`src/rtl/fetch_controller.sv`:
```
// Purpose  : Owns the PC and sequences an asynchronous instruction memory into a one-entry IF/ID register.
// Latency  : the address is held WAIT_CYCLES+1 cycles before the word is captured; the first if_valid appears WAIT_CYCLES+1 edges after reset.
// Backpress: stall holds the IF/ID entry, and fetch waits with pc and cnt frozen; a redirect overrides stall.
//
// Ports:
//   clk, reset          rising-edge clock; asynchronous active-high reset
//   imem_addr           word address to instruction memory (the pc register)
//   imem_data           instruction memory read data
//   stall               hazard unit request to hold the IF/ID register
//   redirect_valid/_pc  taken branch/jump and its target
//   if_instr/if_pc      fetched instruction and its address
//   if_valid            if_instr/if_pc valid; consumed on any edge where stall is low
//   halted              fetch stopped on HALT_WORD; only a redirect or reset clears it
//   instr_count         instructions delivered (16-bit, wraps)
module fetch_controller #(
  parameter int                 ADDR_W      = 16,
  parameter int                 DATA_W      = 32,
  parameter int                 WAIT_CYCLES = 1,
  parameter logic [ADDR_W-1:0]  RESET_PC    = '0,
  parameter logic [DATA_W-1:0]  HALT_WORD   = 32'h1234abcd
) (
  input  logic              clk,
  input  logic              reset,
  output logic [ADDR_W-1:0] imem_addr,
  input  logic [DATA_W-1:0] imem_data,
  input  logic              stall,
  input  logic              redirect_valid,
  input  logic [ADDR_W-1:0] redirect_pc,
  output logic [DATA_W-1:0] if_instr,
  output logic [ADDR_W-1:0] if_pc,
  output logic              if_valid,
  output logic              halted,
  output logic [15:0]       instr_count
);

  localparam logic [3:0] WAIT_CNT = 4'(WAIT_CYCLES);

  typedef enum logic {
    ST_FETCH  = 1'b0,
    ST_HALTED = 1'b1
  } state_t;

  state_t            state_q, state_d;
  logic [3:0]        cnt_q, cnt_d;
  logic [ADDR_W-1:0] pc_q, pc_d;
  logic [DATA_W-1:0] instr_q, instr_d;
  logic [ADDR_W-1:0] if_pc_q, if_pc_d;
  logic              valid_q, valid_d;
  logic [15:0]       count_q, count_d;
  logic              slot_free;

  always_ff @(posedge clk or posedge reset) begin
    if (reset) begin
      state_q <= ST_FETCH;
      cnt_q   <= '0;
      pc_q    <= RESET_PC;
      instr_q <= '0;
      if_pc_q <= '0;
      valid_q <= 1'b0;
      count_q <= '0;
    end else begin
      state_q <= state_d;
      cnt_q   <= cnt_d;
      pc_q    <= pc_d;
      instr_q <= instr_d;
      if_pc_q <= if_pc_d;
      valid_q <= valid_d;
      count_q <= count_d;
    end
  end

  // The slot is busy only when an undelivered entry is being held by stall.
  assign slot_free = !(valid_q && stall);

  always_comb begin
    state_d = state_q;
    cnt_d   = cnt_q;
    pc_d    = pc_q;
    instr_d = instr_q;
    if_pc_d = if_pc_q;
    valid_d = valid_q;
    count_d = count_q;

    // The entry is consumed on any unstalled edge; a capture below refills it.
    if (valid_q && !stall) begin
      valid_d = 1'b0;
    end

    if (redirect_valid) begin
      // Any capture this cycle belongs to the wrong path and is dropped.
      state_d = ST_FETCH;
      pc_d    = redirect_pc;
      cnt_d   = '0;
      valid_d = 1'b0;
    end else begin
      case (state_q)
        ST_FETCH: begin
          if (cnt_q != WAIT_CNT) begin
            cnt_d = cnt_q + 4'd1;
          end else if (slot_free) begin
            if (imem_data != HALT_WORD) begin
              instr_d = imem_data;
              if_pc_d = pc_q;
              valid_d = 1'b1;
              pc_d    = pc_q + ADDR_W'(1);
              cnt_d   = '0;
              count_d = count_q + 16'd1;
            end else begin
              // The unmapped-address word is never delivered; pc stays on it.
              state_d = ST_HALTED;
            end
          end
          // When the slot is busy, pc and cnt hold and the capture is retried.
        end
        ST_HALTED: begin
          // No captures; only a redirect or reset leaves this state.
        end
        default: begin
          state_d = ST_FETCH;
        end
      endcase
    end
  end

  assign imem_addr   = pc_q;
  assign if_instr    = instr_q;
  assign if_pc       = if_pc_q;
  assign if_valid    = valid_q;
  assign halted      = (state_q == ST_HALTED);
  assign instr_count = count_q;

endmodule

```
`config.mk`:
```
export PLATFORM = asap7
export DESIGN_NAME = fetch_controller
export DESIGN_NICKNAME = d
export VERILOG_FILES = /design/src/rtl/fetch_controller.sv
export SDC_FILE = /design/constraint.sdc
export NUM_CORES = 1
export LEC_CHECK = 0
export ABC_AREA = 1
export BUFFER_PORTS_ARGS = -buffer_cell BUFx4_ASAP7_75t_R
export CORE_UTILIZATION = 50
export CORNER = TC
export DETAILED_ROUTE_END_ITERATION = 16
export PLACE_DENSITY = 0.78
export SYNTH_ARGS = -nofsm -noshare
export SYNTH_HDL_FRONTEND = slang
export SYNTH_SLANG_ARGS = --single-unit
```
`constraint.sdc`:
```
# times in ps, capacitances in fF
create_clock -name clk -period 300 [get_ports clk]
set_clock_uncertainty 5 [all_clocks]
set_input_delay 30 -clock clk [delete_from_list [all_inputs] [get_ports clk]]
set_output_delay 30 -clock clk [all_outputs]
set_load 3 [all_outputs]
```
==> impl_metrics.env, run 1 <==
export IMPL_status="finished clean"
export IMPL_slew_headroom=0.5686
export IMPL_path_cells="INVx4 -> AND4x1 -> NAND3x1 -> NOR2x2 -> BUFx10 -> NOR2x1 -> AO21x1"
export IMPL_report_final_slew_viol_count=0
export IMPL_nets=919
export IMPL_num_antenna_cells=0
export IMPL_cts_root_buf="BUFx4"
export IMPL_post_route_util=0.6799
export IMPL_initial_utilization=0.5104
export IMPL_min_period_ps=292.8
export IMPL_ys_types=26
export IMPL_place_congestion=0.5482
export IMPL_crit_required_ps=354
export IMPL_crit_type="flip-flop to flip-flop"
export IMPL_rsz0062_at_grt="true"
export IMPL_worst_pin_slew_ps=138.1
export IMPL_finalNonFillerCells=962
export IMPL_period_share=0.9761
export IMPL_syn_cell_area_sq_um=76.36
export IMPL_cts_buffer_depth=2
export IMPL_crit_start="cnt_q[0]"
export IMPL_cts_htree_levels=3
export IMPL_yosysWarnings=1
export IMPL_grt_pass1_vias=5502
export IMPL_endpoint_kind="flip-flop"
export IMPL_drive_gt1_frac=0.3222
export IMPL_core_area_sq_um=149.6
export IMPL_r2r_end="if_instr[22]"
export IMPL_dieArea_sq_um=206.1
export IMPL_die_h_microns=14.36
export IMPL_r2r_start="cnt_q[0]"
export IMPL_clock_latency_ps=64
export IMPL_dr_pass1_iters=4
export IMPL_ant_nets=0
export IMPL_hold_violations=0
export IMPL_boundaryPins=134
export IMPL_drc=0
export IMPL_track_usage=0.09463
export IMPL_path_clk_slew_ps=25
export IMPL_maxCapViolCount=0
export IMPL_die_w_microns=14.36
export IMPL_path_max_fanout=50
export IMPL_grt_pass1_wl_microns=2558
export IMPL_syn2layout_area_growth_pct=33.21
export IMPL_clock_sinks=86
export IMPL_overflow=0
export IMPL_power_density_nw_per_um2=14220
export IMPL_seq_area_frac_synth=0.4270
export IMPL_cts_made_buffers=9
export IMPL_postCtsSetupBuffers=0
export IMPL_dp_cells=895
export IMPL_setup_viol=0
export IMPL_cts_tree="built"
export IMPL_synth_seq_cells=86
export IMPL_rows=45
export IMPL_dr_first_iter_drc_count=124
export IMPL_worstPathArrival_ps=347
export IMPL_reg2reg_depth=7
export IMPL_dpl_hpwl_microns=1193
export IMPL_r2r_slack_ps=7
export IMPL_critPathSlowestCell="DFFASRHQNx1"
export IMPL_min_path_type="primary input to flip-flop"
export IMPL_slowest_delay_ps=74
export IMPL_crit_path_start_kind="flip-flop"
export IMPL_avgSynthCellArea_sq_um=0.1310
export IMPL_leakagePower_uw=0.07246
export IMPL_crit_path_end="if_instr[22]"
export IMPL_vias=5638
export IMPL_grt_max_degree=51
export IMPL_port_buffers=133
export IMPL_finalWirelength_microns=1553
export IMPL_ir_drop_v=0.003796
export IMPL_fmax_mhz=3415
export IMPL_vias_per_cell=5.861
export IMPL_wl_per_cell_microns=1.614
export IMPL_syn_inst=583
logic make-up after synthesis:
family,count (synthesis),synth area share
AOI/OAI and AO/OA,128,0.1678
xor gates and xnor gates,18,0.03800
buffers and inverters,129,0.09662
DFF,86,0.4270
other,1,0.0005728
and+or+nand+nor,221,0.2700
synth_stat cells:
library cell | number | area (sq um)
XOR2x1 | 1 | 0.1750
INVx1 | 104 | 4.549
NOR2x1 | 107 | 9.360
NOR2x2 | 3 | 0.4374
AND4x1 | 1 | 0.1021
NAND2x1 | 63 | 5.511
OR3x1 | 3 | 0.2624
AO21x1 | 71 | 6.211
OAI21x1 | 37 | 4.316
BUFx3 | 7 | 0.6124
TIEHIx1 | 1 | 0.04374
AOI21x1 | 17 | 1.983
OR2x2 | 4 | 0.3499
XOR2x2 | 17 | 2.726
NAND2x2 | 5 | 0.7290
NOR3x1 | 5 | 0.8019
AND3x1 | 6 | 0.5249
BUFx2 | 6 | 0.4374
DFFASRHQNx1 | 86 | 32.60
INVx4 | 1 | 0.08748
NAND3x1 | 6 | 0.9623
OA21x2 | 3 | 0.3062
INVx2 | 3 | 0.1750
AND2x2 | 18 | 1.575
BUFx6f | 5 | 0.7290
BUFx12f | 3 | 0.7873
cell usage in the layout (no fill, tap or decap), types with 5 or more instances in the layout:
cell type	netlist	routed
NAND2x2	5	5
BUFx4	0	142
NOR3x1	5	5
AOI21x1	17	17
NAND2x1	63	63
OAI21x1	37	37
AND3x1	6	6
BUFx2	6	54
BUFx3	7	20
INVx1	104	102
TIEHIx1	1	86
AND2x2	18	18
AO21x1	71	71
XOR2x2	17	17
NOR2x1	107	107
NAND3x1	6	6
DFFASRHQNx1	86	86
stage by stage:
stage / setup TNS (ps) / setup slack [ps] / hold slack, ps / power (uW) / instance area, sq um
global placement: 0 / 18.37 / 54.58 / 1230 / 96.21
global route: -0.3060 / -0.2238 / -0.3388 / 1501 / 101.7
floorplan: 0 / 3.835 / 32.90 / 988.1 / 80.07
finish: 0 / 7.164 / 3.437 / 1446 / 101.7
CTS: 0 / 11.70 / 1.244 / 1451 / 100.5
detailed placement: 0 / 12.79 / 55.77 / 1239 / 96.21
registers in the layout (all words and copies together), names as in the netlist:
signal       count
if_instr        32
if_pc           16
imem_addr       16
instr_count     16
cnt_q            4
halted           1
if_valid         1
worst min-delay path by stage:
stage	startpoint	end	slack [ps]	cells after the start
2_1_floorplan	imem_data[0]	if_instr[0]	33	1
3_3_place_gp	imem_addr[4]	imem_addr[4]	55	1
3_5_place_dp	imem_addr[4]	imem_addr[4]	56	1
4_1_cts	imem_data[3]	if_instr[3]	1	3
5_1_grt	imem_data[18]	if_instr[18]	-0.3	3
6_report	redirect_pc[7]	imem_addr[7]	3	5
critical path: cells and delay by family, from the launching register on:
kind            cells  cell delay [ps]
compound gates      1               25
buf+inv             2               53
flops               1               74
simple gates        4              110
per-layer routing:
metal / track usage / wire [microns]
M6: 0 / 0
M2: 0.2073 / 560
M7: 0 / 0
M4: 0.02627 / 133
M3: 0.1915 / 782
M5: 0.03808 / 76
report_power, final:
| group | internal, uW | switching [uW] | leakage, uW |
|---|---|---|---|
| registers | 437 | 96.0 | 0.0145 |
| clock network | 94.5 | 112 | 0.00207 |
| logic | 361 | 345 | 0.0559 |
| total | 893 | 553 | 0.0725 |
final cells by class:
type / count / area, sq um
Timing Repair Buffer: 209 / 19.83
Sequential cell: 86 / 32.60
Tap cell: 90 / 2.624
Clock inverter: 2 / 0.1604
Clock buffer: 14 / 1.545
Tie cell: 86 / 3.762
Inverter: 108 / 4.855
Multi-Input combinational cell: 367 / 36.33
Fill cell: 788 / 47.88
what timing repair did:
action | in CTS | in global routing
endpoints found under the hold margin | 75 | 15
resized for setup | 0 | 3
hold buffers | 36 | 15
setup endpoints to repair | 0 | 8
No activity file was read; power rests on OpenSTA's default activity.
==> run 2, diff against run 1 <==
- CTS_BUF_LIST: not set -> BUFx4_ASAP7_75t_R BUFx8_ASAP7_75t_R BUFx16f_ASAP7_75t_R
==> run 2 against run 1 <==
Total power is 1.3% lower. First-iteration DRC count is 7.3% lower. Die area stayed put. Hold slack worse by 0.087 ps. Sequential power hardly changed. Global-route usage hardly changed. Routed wire length is 0.32% higher. Cell area is 0.23% lower.
==> impl_metrics.env, run 2 (synthesis gave the netlist of run 1 again) <==
export IMPL_status="finished clean"
export IMPL_hold_path_end="imem_addr[7]"
export IMPL_rows=45
export IMPL_maxCapViolCount=0
export IMPL_min_path_type="primary input to flip-flop"
export IMPL_die_h_microns=14.36
export IMPL_vias_per_cell=5.895
export IMPL_n_fill_cell=776
export IMPL_finalWirelength_microns=1558
export IMPL_dr_pass1_iters=4
export IMPL_vias=5671
export IMPL_ir_drop_v=0.003682
export IMPL_syn2layout_area_growth_pct=32.90
export IMPL_period_share=0.9901
export IMPL_wl_m4_microns=139
export IMPL_clock_sinks=86
export IMPL_wl_m2_microns=552
export IMPL_hold_violations=0
export IMPL_tns_ps=0
export IMPL_dr_first_iter_drc_count=115
export IMPL_num_antenna_cells=0
export IMPL_dieArea_sq_um=206.1
export IMPL_setup_viol=0
export IMPL_min_period_ps=297.0
export IMPL_cts_root_buf="BUFx4"
export IMPL_cts_buffer_depth=2
export IMPL_dpl_hpwl_microns=1193
export IMPL_r2r_start="cnt_q[0]"
export IMPL_dpl_instance_area_sq_um=96.21
export IMPL_grt_pass1_vias=5516
export IMPL_crit_required_ps=354
export IMPL_grt_max_degree=51
export IMPL_initial_utilization=0.5104
export IMPL_drive_gt1_frac=0.3222
export IMPL_worst_pin_slew_ps=137.5
export IMPL_worstPathArrival_ps=351
export IMPL_ant_nets=0
export IMPL_endpoint_kind="flip-flop"
export IMPL_r2r_slack_ps=3
export IMPL_die_w_microns=14.36
export IMPL_crit_type="flip-flop to flip-flop"
export IMPL_layout_common_cells="BUFx4 (145), NOR2x1 (107), INVx1 (102)"
export IMPL_r2r_end="if_instr[14]"
export IMPL_leakagePower_uw=0.07200
export IMPL_fmax_mhz=3367
export IMPL_largest_reg_flops=32
export IMPL_slew_headroom=0.5704
export IMPL_power_density_nw_per_um2=14070
export IMPL_report_final_slew_viol_count=0
export IMPL_cts_htree_levels=3
export IMPL_place_congestion=0.5482
export IMPL_crit_path_start_kind="flip-flop"
export IMPL_clock_latency_ps=64
export IMPL_path_clk_slew_ps=25
export IMPL_port_buffers=133
export IMPL_grt_pass1_wl_microns=2560
export IMPL_final_cell_area_sq_um=101.5
export IMPL_cts_made_buffers=9
export IMPL_fin_hold_ws_ps=3.350
export IMPL_boundaryPins=134
export IMPL_nets=919
export IMPL_final_common_cell="BUFx4"
export IMPL_cts_tree="built"
export IMPL_track_usage=0.09470
export IMPL_min_from="redirect_pc[7]"
export IMPL_whs_path_depth=5
export IMPL_path_max_fanout=50
export IMPL_core_area_sq_um=149.6
export IMPL_wl_m3_microns=786
export IMPL_rsz0062_at_grt="true"
export IMPL_reg2reg_depth=7
export IMPL_wl_per_cell_microns=1.620
export IMPL_drc=0
export IMPL_overflow=0
-- run 2: changes by cell type in the layout (fill, tap and decap cells not counted) --
cell and delta:
BUFx2 -3, BUFx4 +3, BUFx8 +1, INVx2 +2
BUFx10 -3
-- run 2: layer usage --
metal	track usage	vias to the layer above	part of all wire
M7	0	-	0
M6	0	0	0
M5	0.03709	0	0.051
M4	0.02627	91	0.089
M3	0.1928	330	0.50
M2	0.2070	2998	0.35
M1	-	2252	-
-- run 2: power breakdown --
group / total [uW] / internal (uW) / switching [uW] / leakage, uW
clock: 188 / 76.2 / 112 / 0.00171
sequential: 533 / 437 / 96.2 / 0.0145
combinational: 707 / 361 / 345 / 0.0558
-- run 2: layout make-up --
cell class	count	area, sq um	area share
clock buffer	12	1.225	0.01207
clock inverter	4	0.2770	0.002730
inverter	108	4.855	0.04784
multi-input combinational	367	36.33	0.3580
sequential	86	32.60	0.3213
tap	90	2.624	0.02586
tie	86	3.762	0.03707
timing repair buffer	209	19.80	0.1951
-- run 2: critical path, cell delays in order, from the launching register on --
cell and delay, ps:
DFFASRHQNx1 74, INVx4 16, AND4x1 47, NAND3x1 20, NOR2x2 21, BUFx8 43
NOR2x1 20, AO21x1 26
-- run 2: worst max-delay path by stage --
stage                  from         endpoint  slack (ps)  cells past startpoint
6_report           cnt_q[0]     if_instr[14]           3                      7
5_1_grt            cnt_q[0]     if_instr[22]        -0.7                      7
4_1_cts            cnt_q[0]     if_instr[22]          12                      7
3_5_place_dp       cnt_q[0]  instr_count[13]          13                      8
3_3_place_gp   imem_addr[0]    imem_addr[14]          18                      8
2_1_floorplan      cnt_q[0]     imem_addr[5]           4                      8
-- run 2: timing repair --
action                     in CTS  in global routing
resized for setup               0                  2
setup buffers                   0                  0
setup endpoints to repair       0                  9
hold buffers                   36                 15
hold endpoints to repair       75                 15
-- run 2: per-stage QoR --
step	cells	setup slack (ps)	utilization	power, uW
CTS	947	11.56	0.6708	1433
finish	962	2.966	0.6784	1428
detailed placement	895	12.79	0.6432	1239
global placement	895	18.37	0.6432	1230
floorplan	668	3.835	-	988.1
global route	962	-0.7023	0.6784	1483
==> run 3, diff against run 2 <==
- SETUP_SLACK_MARGIN: not set -> 50.0
==> run 3 against run 2 <==
Count of clock-buffer cells in the layout increased by 1. Global-route usage up 0.60 points. Cell count is 3.2% higher. Sequential share of layout area fell by 1.6 points. Critical endpoint is now imem_addr[5].
==> impl_metrics.env, run 3 (synthesis gave the netlist of run 1 again) <==
export IMPL_num_antenna_cells=0
export IMPL_period_share=0.9073
export IMPL_rows=45
export IMPL_path_clk_slew_ps=26
export IMPL_fmax_mhz=3674
export IMPL_dr_first_iter_drc_count=172
export IMPL_cp_num_buf_inv=3
export IMPL_dp_cells=894
export IMPL_layout_common_cells="BUFx4 (144), NOR2x1 (104), INVx1 (99)"
export IMPL_report_final_slew_viol_count=0
export IMPL_status="finished clean"
export IMPL_nets=950
export IMPL_boundaryPins=134
export IMPL_crit_path_start_kind="flip-flop"
export IMPL_cts_htree_levels=3
export IMPL_grt_max_degree=87
export IMPL_wl_m2_microns=604
export IMPL_grt_pass1_wl_microns=2718
export IMPL_final_common_cell="BUFx4"
export IMPL_power_density_nw_per_um2=14020
export IMPL_die_h_microns=14.36
export IMPL_grt_pass1_vias=5749
export IMPL_track_usage=0.1007
export IMPL_dieArea_sq_um=206.1
export IMPL_path_cells="INVx4 -> AND4x2 -> BUFx6f -> NOR2x2 -> AOI21x1 -> BUFx10 -> NAND2x1 -> OAI21x1"
export IMPL_r2r_end="imem_addr[5]"
export IMPL_crit_required_ps=342
export IMPL_wl_m3_microns=866
export IMPL_cts_tree="built"
export IMPL_r2r_start="cnt_q[0]"
export IMPL_initial_utilization=0.5104
export IMPL_drive_gt1_frac=0.3666
export IMPL_worst_pin_slew_ps=169.2
export IMPL_reg2reg_depth=8
export IMPL_critical_path_top_delay_family="flip-flops"
export IMPL_wl_per_cell_microns=1.714
export IMPL_min_period_ps=272.2
export IMPL_finalWirelength_microns=1702
export IMPL_ir_drop_v=0.003504
export IMPL_cts_root_buf="BUFx4"
export IMPL_min_path_type="primary input to flip-flop"
export IMPL_slowest_delay_ps=75
export IMPL_ant_nets=0
export IMPL_overflow=0
export IMPL_timing_final_ws_setup_ps=27.80
export IMPL_finalNonFillerCells=993
export IMPL_vias_per_cell=6.057
export IMPL_setup_viol=0
export IMPL_dpl_hpwl_microns=1186
export IMPL_total_power_uw=1500
export IMPL_path_max_fanout=5
export IMPL_core_area_sq_um=149.6
export IMPL_n_fill_cell=754
export IMPL_port_buffers=133
export IMPL_critPathSlowestCell="DFFASRHQNx1"
export IMPL_path_depth=8
export IMPL_crit_type="flip-flop to flip-flop"
export IMPL_die_w_microns=14.36
export IMPL_clock_latency_ps=65
export IMPL_worstPathArrival_ps=314
export IMPL_dr_pass1_iters=3
export IMPL_drc=0
export IMPL_endpoint_kind="flip-flop"
export IMPL_place_congestion=0.5726
export IMPL_r2r_slack_ps=28
export IMPL_clock_sinks=86
export IMPL_hold_violations=0
export IMPL_leakagePower_uw=0.08181
export IMPL_vias=6015
export IMPL_crit_start="cnt_q[0]"
export IMPL_rsz0062_at_grt="true"
export IMPL_cts_made_buffers=9
export IMPL_syn2layout_area_growth_pct=40.08
export IMPL_maxCapViolCount=0
export IMPL_cts_buffer_depth=2
export IMPL_preCtsSetupSlack_ps=7.414
export IMPL_crit_path_end="imem_addr[5]"
export IMPL_wl_m4_microns=163
export IMPL_largest_reg_flops=32
export IMPL_tns_ps=0
export IMPL_slew_headroom=0.4713
## run 3: changes by cell type in the layout (fill, tap and decap cells not counted), sizes merged
cell  previous run  this run
BUF            221       253
INV            112       111
## run 3: final cells by class
cell class	instances	area, sq um	share of cell area
Clock buffer	13	1.473	0.01377
Sequential cell	86	32.60	0.3048
Inverter	108	4.943	0.04621
Tap cell	90	2.624	0.02454
Timing Repair Buffer	240	24.06	0.2249
Tie cell	86	3.762	0.03517
Multi-Input combinational cell	367	37.28	0.3486
Clock inverter	3	0.2187	0.002045
## run 3: worst min-delay path by stage
stage	start	slack, ps	depth (start not counted)	to
finish	redirect_pc[7]	2	5	imem_addr[7]
global route	imem_data[3]	0.07	3	if_instr[3]
CTS	imem_data[17]	0.1	3	if_instr[17]
detailed placement	redirect_valid	54	2	if_valid
global placement	redirect_valid	54	2	if_valid
floorplan	imem_data[0]	33	1	if_instr[0]
## run 3: stage by stage
stage	hold slack (ps)	util	instance area [sq um]
6_report	1.572	0.7150	107.0
2_1_floorplan	32.90	-	81.23
3_5_place_dp	54.39	0.6438	96.30
5_1_grt	0.07053	0.7150	107.0
3_3_place_gp	54.48	0.6438	96.30
4_1_cts	0.1222	0.6985	104.5
## run 3: repair_timing
| action | CTS | global route |
|---|---|---|
| setup buffers | 17 | 12 |
| hold buffers | 38 | 9 |
| pin swaps | 18 | 14 |
| endpoints found under the setup margin | 81 | 90 |
| gates resized for setup | 37 | 17 |
| hold endpoints to repair | 36 | 10 |
| gates cloned | 5 | 2 |
## run 3: layer usage
layer  GRT usage  part of all wire  vias to the layer above
M1             -                 -                     2314
M2        0.2230              0.35                     3208
M3        0.2079              0.51                      400
M4       0.02531             0.096                       93
M5       0.03511             0.040                        0
M6             0                 0                        0
M7             0                 0                        -
## run 3: power breakdown
group | internal (uW) | switching (uW)
registers | 437 | 91.4
clock network | 91.7 | 114
logic | 397 | 370
## run 3: tightest hold or removal path: stages
cell     delay [ps]
BUFx4            22
NOR2x1           11
AOI21x1          10
NAND2x2           9
OAI21x1           7
